## src/rtl/serial_frame_rx_if.sv

```systemverilog
// serial_frame_rx_if: bundle between the serial bit source and the frame receiver.
// The master side drives the serial bit S and observes the received word and
// status flags. The slave side is the receiver itself.
interface serial_frame_rx_if #(
  parameter int WIDTH = 8
);

  logic             S;
  logic [WIDTH-1:0] WORD;
  logic             VALID;
  logic             LOCK;
  logic             PERR;

  modport master (output S, input WORD, input VALID, input LOCK, input PERR);
  modport slave  (input S, output WORD, output VALID, output LOCK, output PERR);

endinterface

```

## src/rtl/serial_frame_rx.sv

```systemverilog
// serial_frame_rx: takes the serial bit stream from the last stage of the
// 2-bit shift register. It hunts for a SYNC_PAT sync pattern, then assembles
// WIDTH-bit words MSB-first and strobes VALID for one cycle per word. It
// re-checks the sync pattern after every word and drops LOCK when that check fails.
// Optional feature macro: PARITY_EN adds one even-parity bit per frame and
// drives PERR. When PARITY_EN is undefined there is no parity bit and PERR is 0.
module serial_frame_rx #(
  parameter int                  WIDTH    = 8,
  parameter int                  SYNC_LEN = 4,
  parameter logic [SYNC_LEN-1:0] SYNC_PAT = 4'b1011
) (
  input logic              C,
  input logic              R,
  serial_frame_rx_if.slave bus
);

  // The counters only ever reach the larger of WIDTH and SYNC_LEN, so they cannot wrap.
  localparam int MAXCNT = (WIDTH > SYNC_LEN) ? WIDTH : SYNC_LEN;
  localparam int CW     = $clog2(MAXCNT + 1);

  localparam logic [CW-1:0] LAST_DATA = CW'(WIDTH - 1);
  localparam logic [CW-1:0] LAST_CHK  = CW'(SYNC_LEN - 1);
  localparam logic [CW-1:0] FILL_FULL = CW'(SYNC_LEN);

`ifdef PARITY_EN
  typedef enum logic [1:0] {HUNT = 2'd0, DATA = 2'd1, PAR = 2'd2, CHK = 2'd3} state_t;
`else
  typedef enum logic [1:0] {HUNT = 2'd0, DATA = 2'd1, CHK = 2'd3} state_t;
`endif

  state_t              state_q, state_d;
  logic [SYNC_LEN-1:0] window_q, window_d;
  logic [CW-1:0]       fill_q, fill_d;
  logic [CW-1:0]       cnt_q, cnt_d;
  logic [WIDTH-1:0]    shiftReg_q, shiftReg_d;
  logic [WIDTH-1:0]    word_q, word_d;
  logic                valid_q, valid_d;
  logic                lock_q, lock_d;
  logic                syncHit;
`ifdef PARITY_EN
  logic                perr_q, perr_d;
`endif

  // Next-state logic. The sync window and the fill counter advance in every
  // state, so a sync pattern that follows a failed check can lock on the very next edge.
  always_comb begin
    state_d    = state_q;
    window_d   = {window_q[SYNC_LEN-2:0], bus.S};
    fill_d     = (fill_q == FILL_FULL) ? fill_q : fill_q + 1'b1;
    cnt_d      = cnt_q;
    shiftReg_d = shiftReg_q;
    word_d     = word_q;
    valid_d    = 1'b0;
    lock_d     = lock_q;
`ifdef PARITY_EN
    perr_d     = perr_q;
`endif
    syncHit    = (window_d == SYNC_PAT);

    case (state_q)
      HUNT: begin
        if ((fill_d == FILL_FULL) && syncHit) begin
          lock_d  = 1'b1;
          cnt_d   = '0;
          state_d = DATA;
        end
      end
      DATA: begin
        shiftReg_d = {shiftReg_q[WIDTH-2:0], bus.S};
        cnt_d      = cnt_q + 1'b1;
        if (cnt_q == LAST_DATA) begin
          cnt_d   = '0;
`ifdef PARITY_EN
          state_d = PAR;
`else
          word_d  = shiftReg_d;
          valid_d = 1'b1;
          state_d = CHK;
`endif
        end
      end
`ifdef PARITY_EN
      PAR: begin
        word_d  = shiftReg_q;
        valid_d = 1'b1;
        perr_d  = (^shiftReg_q) != bus.S;
        cnt_d   = '0;
        state_d = CHK;
      end
`endif
      CHK: begin
        cnt_d = cnt_q + 1'b1;
        if (cnt_q == LAST_CHK) begin
          cnt_d = '0;
          if (syncHit) begin
            state_d = DATA;
          end else begin
            lock_d  = 1'b0;
            state_d = HUNT;
          end
        end
      end
      default: begin
        state_d = HUNT;
      end
    endcase
  end

  // State and registered outputs. Reset clears everything immediately, which
  // also discards any partially assembled word.
  always_ff @(posedge C or posedge R) begin
    if (R) begin
      state_q    <= HUNT;
      window_q   <= '0;
      fill_q     <= '0;
      cnt_q      <= '0;
      shiftReg_q <= '0;
      word_q     <= '0;
      valid_q    <= 1'b0;
      lock_q     <= 1'b0;
`ifdef PARITY_EN
      perr_q     <= 1'b0;
`endif
    end else begin
      state_q    <= state_d;
      window_q   <= window_d;
      fill_q     <= fill_d;
      cnt_q      <= cnt_d;
      shiftReg_q <= shiftReg_d;
      word_q     <= word_d;
      valid_q    <= valid_d;
      lock_q     <= lock_d;
`ifdef PARITY_EN
      perr_q     <= perr_d;
`endif
    end
  end

  assign bus.WORD  = word_q;
  assign bus.VALID = valid_q;
  assign bus.LOCK  = lock_q;
`ifdef PARITY_EN
  assign bus.PERR  = perr_q;
`else
  assign bus.PERR  = 1'b0;
`endif

endmodule
```

## src/flat_wrapper.sv

```systemverilog
// flat-port wrapper written by rule: the top's interface ports become plain ports
module serial_frame_rx_flat 
#(
  parameter int                  WIDTH    = 8,
  parameter int                  SYNC_LEN = 4,
  parameter logic [SYNC_LEN-1:0] SYNC_PAT = 4'b1011
)
  (C, R, bus_S, bus_WORD, bus_VALID, bus_LOCK, bus_PERR);
  serial_frame_rx_if #(.WIDTH(WIDTH)) bus_i ();
  input logic C;
  input logic R;
  input wire logic [$bits(bus_i.S)-1:0] bus_S;
  output wire logic [$bits(bus_i.WORD)-1:0] bus_WORD;
  output wire logic [$bits(bus_i.VALID)-1:0] bus_VALID;
  output wire logic [$bits(bus_i.LOCK)-1:0] bus_LOCK;
  output wire logic [$bits(bus_i.PERR)-1:0] bus_PERR;
  assign bus_i.S = bus_S;
  assign bus_WORD = bus_i.WORD;
  assign bus_VALID = bus_i.VALID;
  assign bus_LOCK = bus_i.LOCK;
  assign bus_PERR = bus_i.PERR;
  serial_frame_rx #(.WIDTH(WIDTH), .SYNC_LEN(SYNC_LEN), .SYNC_PAT(SYNC_PAT)) u_core (.C(C), .R(R), .bus(bus_i));
endmodule
```

## config.mk

```make
export PLATFORM = ihp-sg13g2
export DESIGN_NAME = serial_frame_rx_flat
export DESIGN_NICKNAME = d
export VERILOG_FILES = /design/src/rtl/serial_frame_rx_if.sv /design/src/rtl/serial_frame_rx.sv /design/src/flat_wrapper.sv
export SDC_FILE = /design/constraint.sdc
export NUM_CORES = 1
export LEC_CHECK = 0
export BUFFER_PORTS_ARGS = -buffer_cell sg13g2_buf_2
export CAP_MARGIN = 30
export CORE_MARGIN = 25
export CORE_UTILIZATION = 50
export CTS_CLUSTER_SIZE = 7
export DETAILED_ROUTE_END_ITERATION = 10
export GPL_TIMING_DRIVEN = 0
export MAX_ROUTING_LAYER = Metal4
export PLACE_DENSITY = 0.75
export SETUP_SLACK_MARGIN = 0.3
export SYNTH_ARGS = -nofsm -noshare
export SYNTH_HDL_FRONTEND = slang
export SYNTH_SLANG_ARGS = --single-unit
```

## constraint.sdc

```tcl
create_clock -name C -period 0.89 [get_ports C]
set_input_delay 0.089 -clock C [delete_from_list [all_inputs] [get_ports C]]
set_output_delay 0.089 -clock C [all_outputs]
set_load 0.1 [all_outputs]
```

# Word-level counts from Yosys, hierarchy flattened
# Cells that the tools add are included.
# op_classes
n_reduce_logical	8
muxes	16
eq_ne	11
n_addsub	2
# op_table
op	count
$mux 4	4
$eq 4x3->1 const B	3
$pmux 4 s3	1
$add 4x1->4 const B	2
$mux 1	6
$mux 2	3
$ne 2x1->1 const B	3
$pmux 2 s3	1
$eq 4x2->1 const B	1
$eq 4x4->1 const B	1
$reduce_and 2->1	2
$reduce_and 4->1	1
$reduce_and 3->1	1
$reduce_bool 3->1	1
$eq 2x1->1 const B	1
$eq 2x2->1 const B	1
$logic_not 2->1	1
$ne 2x2->1 const B	1
$pmux 1 s2	1
$reduce_bool 2->1	1
$logic_and 1x1->1	1
# word_totals
in_bits	3
output_inout_bits	11
ff_bits	30
word_cells	45

# Depth between registers and ports, before layout
# Gate-level depths: netlist (run 1).
# logic_depth
ltp_word	6
ltp_mapped	5
ltp_nobuf	4

# Worst setup path before layout (run 1)
# No wires, ideal clock.
# synth_timing
path_type	flip-flop to flip-flop
startpoint	register u_core.cnt_q[0]
endpoint	register u_core.word_q[0] (netlist: u_core.bus.WORD[0])
path_buffers	1
arrival_ns	0.788
path_slack_ns	-0.024
path_stages_with_launch	6
required_ns	0.764
synth_period_minus_slack_ns	0.914
path_cell_list	dfrbpq_1 nand3b_1 or2_1 nor2_2 buf_8 mux2_1
# synth_between
elab_chain_len	2
# synth_rtl
item	line	source
start, declared	serial_frame_rx.sv:34	logic [CW-1:0] cnt_q, cnt_d;
start signal, assigned	serial_frame_rx.sv:128	cnt_q <= cnt_d;
$eq 4x3->1	serial_frame_rx.sv:71	if (cnt_q == LAST_DATA) begin
$reduce_and 2->1 (no line)	--	
end signal, assigned	serial_frame_rx.sv:130	word_q <= word_d;
end, declared	serial_frame_rx.sv:36	logic [WIDTH-1:0] word_q, word_d;
# No other way between the ends.
# A chain may end at the register's enable or synchronous reset.

# Worst setup path in the final report (run 1)
# layout_timing
startpoint	register u_core.cnt_q[3]
endpoint	register u_core.word_q[7] (netlist: u_core.bus.WORD[7])
# Same word-level chain as after synthesis.

==> results of run 1 <==
through the flow:
| stage | total power [µW] | hold slack, ps | instances |
|---|---|---|---|
| finish | 6233 | 69.48 | 163 |
| global placement | 4475 | 194.5 | 113 |
| floorplan | 4180 | 121.2 | 101 |
| global route | 6507 | 33.41 | 163 |
| CTS | 6075 | 57.95 | 155 |
| detailed placement | 4529 | 194.8 | 118 |
cells in the mapped netlist:
cell | number | area (µm²)
mux2_1 | 15 | 272.2
or2_1 | 1 | 9.072
and2_1 | 3 | 27.22
nor2_2 | 1 | 10.89
nand3b_1 | 3 | 38.10
nor2b_1 | 2 | 18.14
dfrbpq_1 | 30 | 1470
a22oi_1 | 1 | 10.85
xor2_1 | 2 | 29.03
a21oi_1 | 2 | 18.14
buf_1 | 1 | 7.258
nand2b_1 | 2 | 18.14
nand2_2 | 1 | 10.89
a21o_1 | 1 | 12.70
nand2_1 | 8 | 58.06
buf_4 | 1 | 14.52
and3_1 | 1 | 12.70
buf_8 | 1 | 23.59
xnor2_1 | 2 | 29.03
tielo | 1 | 7.258
inv_1 | 4 | 21.77
o21ai_1 | 9 | 81.65
nor2_1 | 5 | 36.29
nand3_1 | 3 | 27.22
nor3_1 | 1 | 9.072
power by group through the flow:
stage	clock network [µW]	registers [µW]	logic (µW)
floorplan	0	3440	739
global placement	0	2750	1720
detailed placement	0	2780	1750
CTS	584	2850	2640
global route	655	2890	2960
finish	564	2850	2820
final cells by class:
type	instances	area (µm²)	area share, %
Sequential cell	30	1499	45.61
Timing Repair Buffer	47	829.2	25.23
Buffer	3	54.43	1.657
Tie cell	1	7.258	0.2209
Inverter	4	23.59	0.7178
Clock inverter	2	10.89	0.3313
Multi-Input combinational cell	63	751.2	22.86
Clock buffer	13	110.7	3.368
kinds of logic after synthesis:
| family | share of synthesized area [%] |
|---|---|
| xor gates and xnor gates | 2.554 |
| AOI/OAI and AO/OA | 5.425 |
| other | 0.3192 |
| muxes | 11.97 |
| buffers and inverters | 2.953 |
| and+or+nand+nor | 12.13 |
| DFF | 64.65 |
sequential cells by signal, summed over array words and instances (netlist names):
| register | count |
|---|---|
| u_core.bus.WORD | 8 |
| u_core.shiftReg_q | 7 |
| u_core.cnt_q | 4 |
| u_core.fill_q | 4 |
| u_core.window_q | 3 |
| u_core.state_q | 2 |
| u_core.bus.LOCK | 1 |
| u_core.bus.VALID | 1 |
path summary, 6_finish.rpt:
kind                                              start                          endpoint  slack (ps)  depth (start not counted)
max                         u_core.cnt_q[3]$_DFFE_PP0P_    u_core.bus.WORD[7]$_DFFE_PP0P_         -90                          6
min reg2reg                u_core.window_q[0]$_DFF_PP0_      u_core.window_q[1]$_DFF_PP0_         210                          0
max in group asynchronous                             R    u_core.bus.WORD[0]$_DFFE_PP0P_         360                          4
max reg2reg                 u_core.cnt_q[3]$_DFFE_PP0P_    u_core.bus.WORD[7]$_DFFE_PP0P_         -90                          6
min                                                   R     u_core.state_q[1]$_DFFE_PP0P_          70                          2
min in group C                                    bus_S  u_core.shiftReg_q[0]$_DFFE_PP0P_          70                          2
layer usage:
metal   vias to the layer above  global-route usage (%)  share of wire, %
Metal3                        9                   6.269                44
Metal5                        -                       -                 0
Metal1                      483                       -                 -
Metal2                      396                   10.20                54
Metal4                        0                       0               1.2
worst max-delay path: cells and delay by family, from the launching register on:
kind	cells	cell delay, ps
and+or+nand+nor	3	350
DFF	1	190
buffers and inverters	2	160
muxes	1	150
timing repair:
| item | 4_1_cts | 5_1_grt |
|---|---|---|
| endpoints found under the setup margin | 39 | 35 |
| setup buffers | 21 | 8 |
| hold buffers | 1 | 0 |
| gates resized for setup | 52 | 15 |
| pin swaps | 9 | 6 |
| hold endpoints to repair | 1 | 0 |
==> results.md, run 1 <==
* Status: complete, but fails checks
* Failing checks: negative setup slack
* DR WL Metal4 at 43 µm
* Total CTS buffers at 9
* Post-Route Utilization at 76.64%
* Commonest non-fill, non-tap cell in the layout: buf_1
* Avg Inst Size Synth at 22.51 µm²
* Synthesized instance count at 101
* Unique masters post-synth at 25
* Dpl ws at -301.5 ps
* Initial Utilization at 53.03%
* First-pass GRT wire length at 5896 µm
* Max IR drop VDD at 12.33 mV
* Hpwl dp at 2291 µm
* HP Class: input pin to asynchronous set/reset pin
* Register share of total power at 45.8%
* Relative max-transition margin at 91.24%
* Most frequent cells in the layout: buf_1 (27), buf_2 (18), dfrbpq_2 (16)
* # Taps at 0
* Crit path required time at 1000 ps
* Pint at 4357 µW
* Diodes inserted at 0
* Routability congestion estimate at 0.5990
* Core Area at 4287 µm²
* Fillers at 152
* Area of the mapped netlist at 2273 µm²
* Pwr per Cell Area at 1897 nW/µm²
* Antenna viol nets, final at 0
* Post-Route WL at 3620 µm
* Max-fanout violation count at 0
* Fin. max-slew vios at 0
* Period utilization at 110.1%
* Die area at 13,790 µm²
* Sw Share at 30.10%
* Placement Rows at 17
* Setup TNS at -669.2 ps
* Crit-path max FO at 8
* Worst Max-Slew Pin Slew at 219.7 ps
* Leak Pwr at 0.1001 µW
* Comb pwr share at 45.2%
* 1st-iter DRT viols at 28
* Arr. time, crit path at 1090 ps
* Hold Vio Cnt, Final at 0
* Sink Count at 30
* Synth Register Bits at 30
* Num ports at 14
* Grt ovf at 0
* Die H at 117.4 µm
* Clk buf depth at 2
* Syn_nets at 104
* Critical Path End Type: flip-flop
* Share of cells above drive strength 1 at 36.81%
* Skew-Pair Late Insertion Delay at 230 ps
* Via Count at 888
* Largest net degree at the start of global routing at 9
* H-tree depth at 3
* Number of buffers added on ports at 12
* Final Instance Area at 3286 µm²
* Mean routed wirelength per cell at 22.21 µm
* Setup violators final at 10
* Clk root buf: buf_2
* CTS tree: done
* Die width at 117.4 µm
* DP Area at 2437 µm²
* Vias in the first global route at 942
* Max Freq at 1.021 GHz
* YS warnings at 1
* Synthesis-to-layout area growth at 44.53%
* Fin worst setup slack at -89.88 ps
* Clock Skews at 9.741 ps
* Wire length on Metal2 at 1971 µm
* Crit path kind: flip-flop to flip-flop
* Detailed-route DRC error count at 0
* DRT Pass-1 Iters at 4
* Metal3 Wirelength at 1605 µm
* RSZ-0062 raised after global routing: true
* Count of max-cap constraint violations at 0
* Worst path slowest cell: dfrbpq_2
* Tot GR Track Use at 5.562%
* Crit path time final at 979.9 ps
* Net Switching at 1876 µW
* Initial antenna violation count at 0
* CP max stage delay at 190 ps
* Fin nets at 162
* Clock share of power at 9.1%
* Seq/Total Area, Yosys at 64.65%
* Vias per cell at 5.448
* Worst-path cell chain: nand3b_1, or2_1, nor2_2, buf_8, buf_16, mux2_1
* Worst setup SP type: flip-flop
* Clk slew on worst S/H paths at 50 ps
Power figures use the tool's default switching activity.
==> run 2: changes to the inputs <==
--- a/config.mk
+++ b/config.mk
@@ -9,10 +9,9 @@
 export CAP_MARGIN = 30
 export CORE_MARGIN = 25
-export CORE_UTILIZATION = 50
+export CORE_UTILIZATION = 25
 export CTS_CLUSTER_SIZE = 7
 export DETAILED_ROUTE_END_ITERATION = 10
 export GPL_TIMING_DRIVEN = 0
 export MAX_ROUTING_LAYER = Metal4
-export PLACE_DENSITY = 0.75
 export SETUP_SLACK_MARGIN = 0.3
 export SYNTH_ARGS = -nofsm -noshare
==> constraint.sdc (replaced) <==
create_clock -name C -period 0.89 [get_ports C]
set_input_delay 0.089 -clock C [delete_from_list [all_inputs] [get_ports C]]
set_output_delay 0.089 -clock C [all_outputs]
set_load 0.005 [all_outputs]
==> run 2 against run 1 <==
  * The run still ends with negative setup slack unresolved
  * Critical path depth stayed put
  * Flip-flop and latch count did not move
  * Count of clock-buffer cells in the layout increased by 1
  * Via count fell by 0.90%
  * Sequential share of layout area increased by 4.6 points
  * Final cell count fell by 0.61%
  * Wire length increased by 6.4%
  * Clock skew about the same
  * Sequential power down 4%
  * Core utilization shrank 42 points
  * Critical path type unchanged
  * Critical endpoint is now u_core.bus.WORD[3]$_DFFE_PP0P_
==> results.md, run 2 (synthesis gave the netlist of run 1 again) <==
* Status: complete, but fails checks
* Failing checks: negative setup slack
* Placement Rows at 24
* HP Class: input pin to flip-flop
* Mean routed wirelength per cell at 23.78 µm
* Most frequent cells in the layout: buf_1 (28), dfrbpq_1 (18), buf_2 (16)
* Top layer in use: Metal4
* Setup TNS at -824.9 ps
* CP max stage delay at 190 ps
* Post-Route WL at 3852 µm
* Leak Pwr at 0.3713 µW
* FF-to-FF End: u_core.bus.WORD[3]$_DFFE_PP0P_
* Metal3 Wirelength at 1586 µm
* Antenna viol nets, final at 0
* Clock Skews at 9.347 ps
* Fin worst setup slack at -103.5 ps
* Count of max-cap constraint violations at 0
* Crit path launch: u_core.cnt_q[3]$_DFFE_PP0P_
* Tightest hold margin at 87.47 ps
* Routability congestion estimate at 0.5908
* Num ports at 14
* Vias per cell at 5.432
* FF-to-FF setup slack at -100 ps
* Setup violators final at 9
* Fin nets at 160
* CTS tree: done
* DR WL Metal4 at 14 µm
* Commonest non-fill, non-tap cell in the layout: buf_1
* Total CTS buffers at 9
* Worst setup SP type: flip-flop
* Critical path buffers and inverters at 2
* Placed Cells at 119
* Die area at 21,130 µm²
* Worst-path cell chain: nand3b_1, or2_1, nor2_2, buf_8, buf_16, mux2_1
* First-pass GRT wire length at 6199 µm
* Post-Route Utilization at 34.60%
* Vias in the first global route at 958
* Wire length on Metal2 at 2251 µm
* Initial Utilization at 26.50%
* Die width at 145.4 µm
* Crit path kind: flip-flop to flip-flop
* Max IR drop VDD at 9.200 mV
* RSZ-0062 raised after global routing: true
* 1st-iter DRT viols at 52
* Detailed-route DRC error count at 0
* Core Area at 8578 µm²
* Delay-heaviest family, CP: simple AND/OR/NAND/NOR gates
* Worst path slowest cell: dfrbpq_2
* Grt ovf at 0
* Hpwl dp at 2538 µm
* Worst Max-Slew Pin Slew at 243.7 ps
* H-tree depth at 3
* Tot Pwr at 5076 µW
* Arr. time, crit path at 1100 ps
* Tot GR Track Use at 3.716%
* Crit path time final at 993.5 ps
* Fin. max-slew vios at 0
* Via Count at 880
* Clk buf depth at 2
* Initial antenna violation count at 0
* Max Freq at 1.007 GHz
* Worst-case reg-to-reg path depth at 6
* Critical Path End Type: flip-flop
* Largest net degree at the start of global routing at 9
* CP Depth at 6
* Relative max-transition margin at 90.28%
* Number of buffers added on ports at 12
* Final cell count without fillers at 162
* Max-fanout violation count at 0
* Crit path required time at 990 ps
* Pwr per Cell Area at 1710 nW/µm²
* Diodes inserted at 0
* Period utilization at 111.6%
* Critical Path Sink: u_core.bus.WORD[3]$_DFFE_PP0P_
* Die H at 145.4 µm
* Skew-Pair Late Insertion Delay at 220 ps
* DRT Pass-1 Iters at 4
* Max reg flops at 8
* Synthesis-to-layout area growth at 30.57%
* Hold Vio Cnt, Final at 0
* Crit-path max FO at 8
* Clk slew on worst S/H paths at 40 ps
* Clk root buf: buf_4
* Sink Count at 30
* # Taps at 0
* Reg-to-reg startpoint: u_core.cnt_q[3]$_DFFE_PP0P_
* Share of cells above drive strength 1 at 31.48%
==> run 2: cell types whose count changed in the layout (fill, tap and decap cells not counted), moves of 4 or more <==
cell      previous run  this run
buf_16              10         1
dfrbpq_2            16        12
buf_4                0        10
dfrbpq_1            14        18
==> run 2: worst register-to-register path, stage by stage, from the launching register on <==
cell and delay [ps]:
dfrbpq_2 190, nand3b_1 130, or2_1 160, nor2_2 90, buf_8 90, buf_16 70, mux2_1 160
==> run 2: worst min path at each step <==
stage / start / depth (start not counted) / endpoint / slack, ps
after floorplan: bus_S / 0 / u_core.window_q[0]$_DFF_PP0_ / 120
after global placement: u_core.window_q[0]$_DFF_PP0_ / 0 / u_core.window_q[1]$_DFF_PP0_ / 190
after detailed placement: u_core.window_q[0]$_DFF_PP0_ / 0 / u_core.window_q[1]$_DFF_PP0_ / 200
after CTS: bus_S / 2 / u_core.shiftReg_q[0]$_DFFE_PP0P_ / 80
after global routing: bus_S / 2 / u_core.shiftReg_q[0]$_DFFE_PP0P_ / 70
final: bus_S / 2 / u_core.shiftReg_q[0]$_DFFE_PP0P_ / 90
==> run 2: layout make-up <==
cell class | instances | area, µm²
clock inverters | 2 | 10.89
tie cells | 1 | 7.258
inverters | 4 | 25.40
clock buffers | 14 | 166.9
plain buffers | 3 | 54.43
multi-input cells | 63 | 736.6
repair buffers | 45 | 475.4
flip-flops and latches | 30 | 1491
fillers | 544 | 5610
==> run 2: where the power goes <==
part,switching (µW),internal (µW),total (µW)
logic,574,966,1540
clock network,343,439,782
registers,196,2560,2750
total,1110,3960,5080
==> run 2: routing by layer <==
metal	track usage, %	vias up
Metal3	4.321	4
Metal1	-	481
Metal4	0	0
Metal2	6.648	395
Metal5	-	-
==> run 2: metrics by stage <==
step           cell area [µm²]  worst slack (ps)
2_1_floorplan             2290             11.56
3_3_place_gp              2399            -40.05
3_5_place_dp              2442            -305.3
4_1_cts                   2823            -45.11
5_1_grt                   2968            -151.7
6_report                  2968            -103.5
==> run 2: timing repair <==
item                                    in CTS  in global routing
setup buffers                               15                 11
hold buffers                                 1                  0
endpoints found under the hold margin        1                  0
endpoints found under the setup margin      36                 33
pin swaps                                    6                  3
gates resized for setup                     18                 12
==> run 3: changes to the inputs <==
SETUP_SLACK_MARGIN = unset   (was 0.3)
==> run 3 against run 2 <==
  * The flow still finishes with violations (negative setup slack)
  * Count of clock-buffer cells in the layout did not move
  * Non-clock buffer count is 15 lower
  * Setup slack better by 39 ps
  * Die area unchanged
  * Combinational power down 25%
  * Global-route usage down 0.30 points
  * Final cell count shrank 9.3%
  * Critical path depth shrank 1
  * Critical path type unchanged
==> results.md, run 3 (synthesis gave the netlist of run 1 again) <==
* Max IR drop VDD at 7.392 mV
* Crit path kind: flip-flop to flip-flop
* Clk root buf: buf_4
* Core Area at 8578 µm²
* Detailed-route DRC error count at 0
* Diodes inserted at 0
* Relative max-transition margin at 90.92%
* Mean routed wirelength per cell at 23.24 µm
* FF-to-FF End: u_core.bus.WORD[2]$_DFFE_PP0P_
* Synthesis-to-layout area growth at 19.71%
* Largest net degree at the start of global routing at 9
* Dpl ws at -288.1 ps
* Hold Vio Cnt, Final at 0
* Tightest hold margin at 84.59 ps
* Pwr per Cell Area at 1699 nW/µm²
* Sink Count at 30
* Initial Utilization at 26.50%
* Die H at 145.4 µm
* Max Freq at 1.047 GHz
* CTS tree: done
* Arr. time, crit path at 1050 ps
* Most frequent cells in the layout: dfrbpq_1 (24), buf_1 (21), mux2_1 (15)
* Critical Path Sink: u_core.bus.WORD[2]$_DFFE_PP0P_
* Placed Cells at 118
* FF-to-FF setup slack at -60 ps
* DRT Pass-1 Iters at 4
* Max reg flops at 8
* Leak Pwr at 0.3806 µW
* Clk buf depth at 2
* Skew-Pair Late Insertion Delay at 220 ps
* Worst setup SP type: flip-flop
* Grt ovf at 0
* Routability congestion estimate at 0.5716
* First-pass GRT wire length at 5745 µm
* Tot Pwr at 4625 µW
* Max-fanout violation count at 0
* Commonest non-fill, non-tap cell in the layout: dfrbpq_1
* Critical Path End Type: flip-flop
* Vias per cell at 5.741
* Vias in the first global route at 913
* Reg-to-reg startpoint: u_core.cnt_q[3]$_DFFE_PP0P_
* Worst Max-Slew Pin Slew at 227.7 ps
* Placement Rows at 24
* RSZ-0062 raised after global routing: true
* Failing checks: negative setup slack
* Fin worst setup slack at -64.80 ps
* Count of max-cap constraint violations at 0
* Num ports at 14
* Clock Skews at 4.598 ps
* Number of buffers added on ports at 12
* H-tree depth at 3
* Die width at 145.4 µm
* Tot GR Track Use at 3.419%
* Via Count at 844
* Die area at 21,130 µm²
* Total CTS buffers at 9
* Fillers at 562
* Crit path required time at 990 ps
* Crit-path max FO at 8
* Final cell count without fillers at 147
* 1st-iter DRT viols at 38
* Post-Route WL at 3416 µm
* Clk slew on worst S/H paths at 40 ps
* Worst-case reg-to-reg path depth at 5
* Period utilization at 107.3%
* HP Class: input pin to flip-flop
* Antenna viol nets, final at 0
* Share of cells above drive strength 1 at 23.81%
* Crit path launch: u_core.cnt_q[3]$_DFFE_PP0P_
* Setup violators final at 10
* Status: complete, but fails checks
* Hpwl dp at 2280 µm
* Crit path time final at 954.8 ps
* Fin nets at 145
* Fin. max-slew vios at 0
* # Taps at 0
* Initial antenna violation count at 0
run 3: cell count changes in the layout (fill, tap and decap cells not counted):
cell | previous run | this run
buf_2 | 16 | 14
buf_1 | 28 | 21
inv_1 | 4 | 6
buf_8 | 6 | 1
buf_16 | 1 | 0
dfrbpq_1 | 18 | 24
inv_2 | 2 | 0
dfrbpq_2 | 12 | 6
run 3: stage by stage:
step | utilization (%) | setup TNS (ps) | cell area [µm²]
global placement | 27.81 | -4167 | 2386
CTS | 31.37 | -37.59 | 2691
global route | 31.73 | -1075 | 2722
finish | 31.73 | -468.6 | 2722
floorplan | - | 0 | 2277
detailed placement | 28.24 | -2144 | 2422
run 3: report_power, final:
group	total (µW)	internal [µW]	switching (µW)
clock	768	439	329
sequential	2710	2530	181
combinational	1150	656	492
total	4620	3620	1000
run 3: worst min-delay path by stage:
stage | start | end | depth (start not counted)
floorplan | bus_S | u_core.window_q[0]$_DFF_PP0_ | 0
global placement | u_core.window_q[0]$_DFF_PP0_ | u_core.window_q[1]$_DFF_PP0_ | 0
detailed placement | u_core.window_q[0]$_DFF_PP0_ | u_core.window_q[1]$_DFF_PP0_ | 0
CTS | bus_S | u_core.shiftReg_q[0]$_DFFE_PP0P_ | 2
global route | bus_S | u_core.shiftReg_q[0]$_DFFE_PP0P_ | 2
finish | bus_S | u_core.shiftReg_q[0]$_DFFE_PP0P_ | 2
run 3: critical path: stages, from the launching register on:
cell and delay [ps]:
dfrbpq_2 180, nand3b_1 130, or2_1 160, nor2_2 90, buf_8 110, mux2_1 160
run 3: what timing repair did:
item                                    in CTS  in global routing
pin swaps                                    4                  5
setup buffers                               11                  2
hold buffers                                 1                  0
endpoints found under the setup margin      12                 21
gates resized for setup                      5                  6
hold endpoints to repair                     1                  0
run 3: layer usage:
| layer | GRT usage [%] | vias up | wire [µm] |
|---|---|---|---|
| Metal5 | - | - | 0 |
| Metal1 | - | 453 | - |
| Metal4 | 0.1492 | 0 | 73 |
| Metal2 | 6.520 | 379 | 1821 |
| Metal3 | 3.549 | 12 | 1521 |
run 3: cell type report:
| type | count | area [µm²] | share of cell area [%] |
|---|---|---|---|
| clock inverters | 2 | 10.89 | 0.4000 |
| inverters | 4 | 21.77 | 0.8000 |
| tie cells | 1 | 7.258 | 0.2667 |
| flip-flops and latches | 30 | 1481 | 54.40 |
| multi-input cells | 63 | 736.6 | 27.07 |
| clock buffers | 14 | 166.9 | 6.133 |
| repair buffers | 31 | 275.8 | 10.13 |
| plain buffers | 2 | 21.77 | 0.8000 |
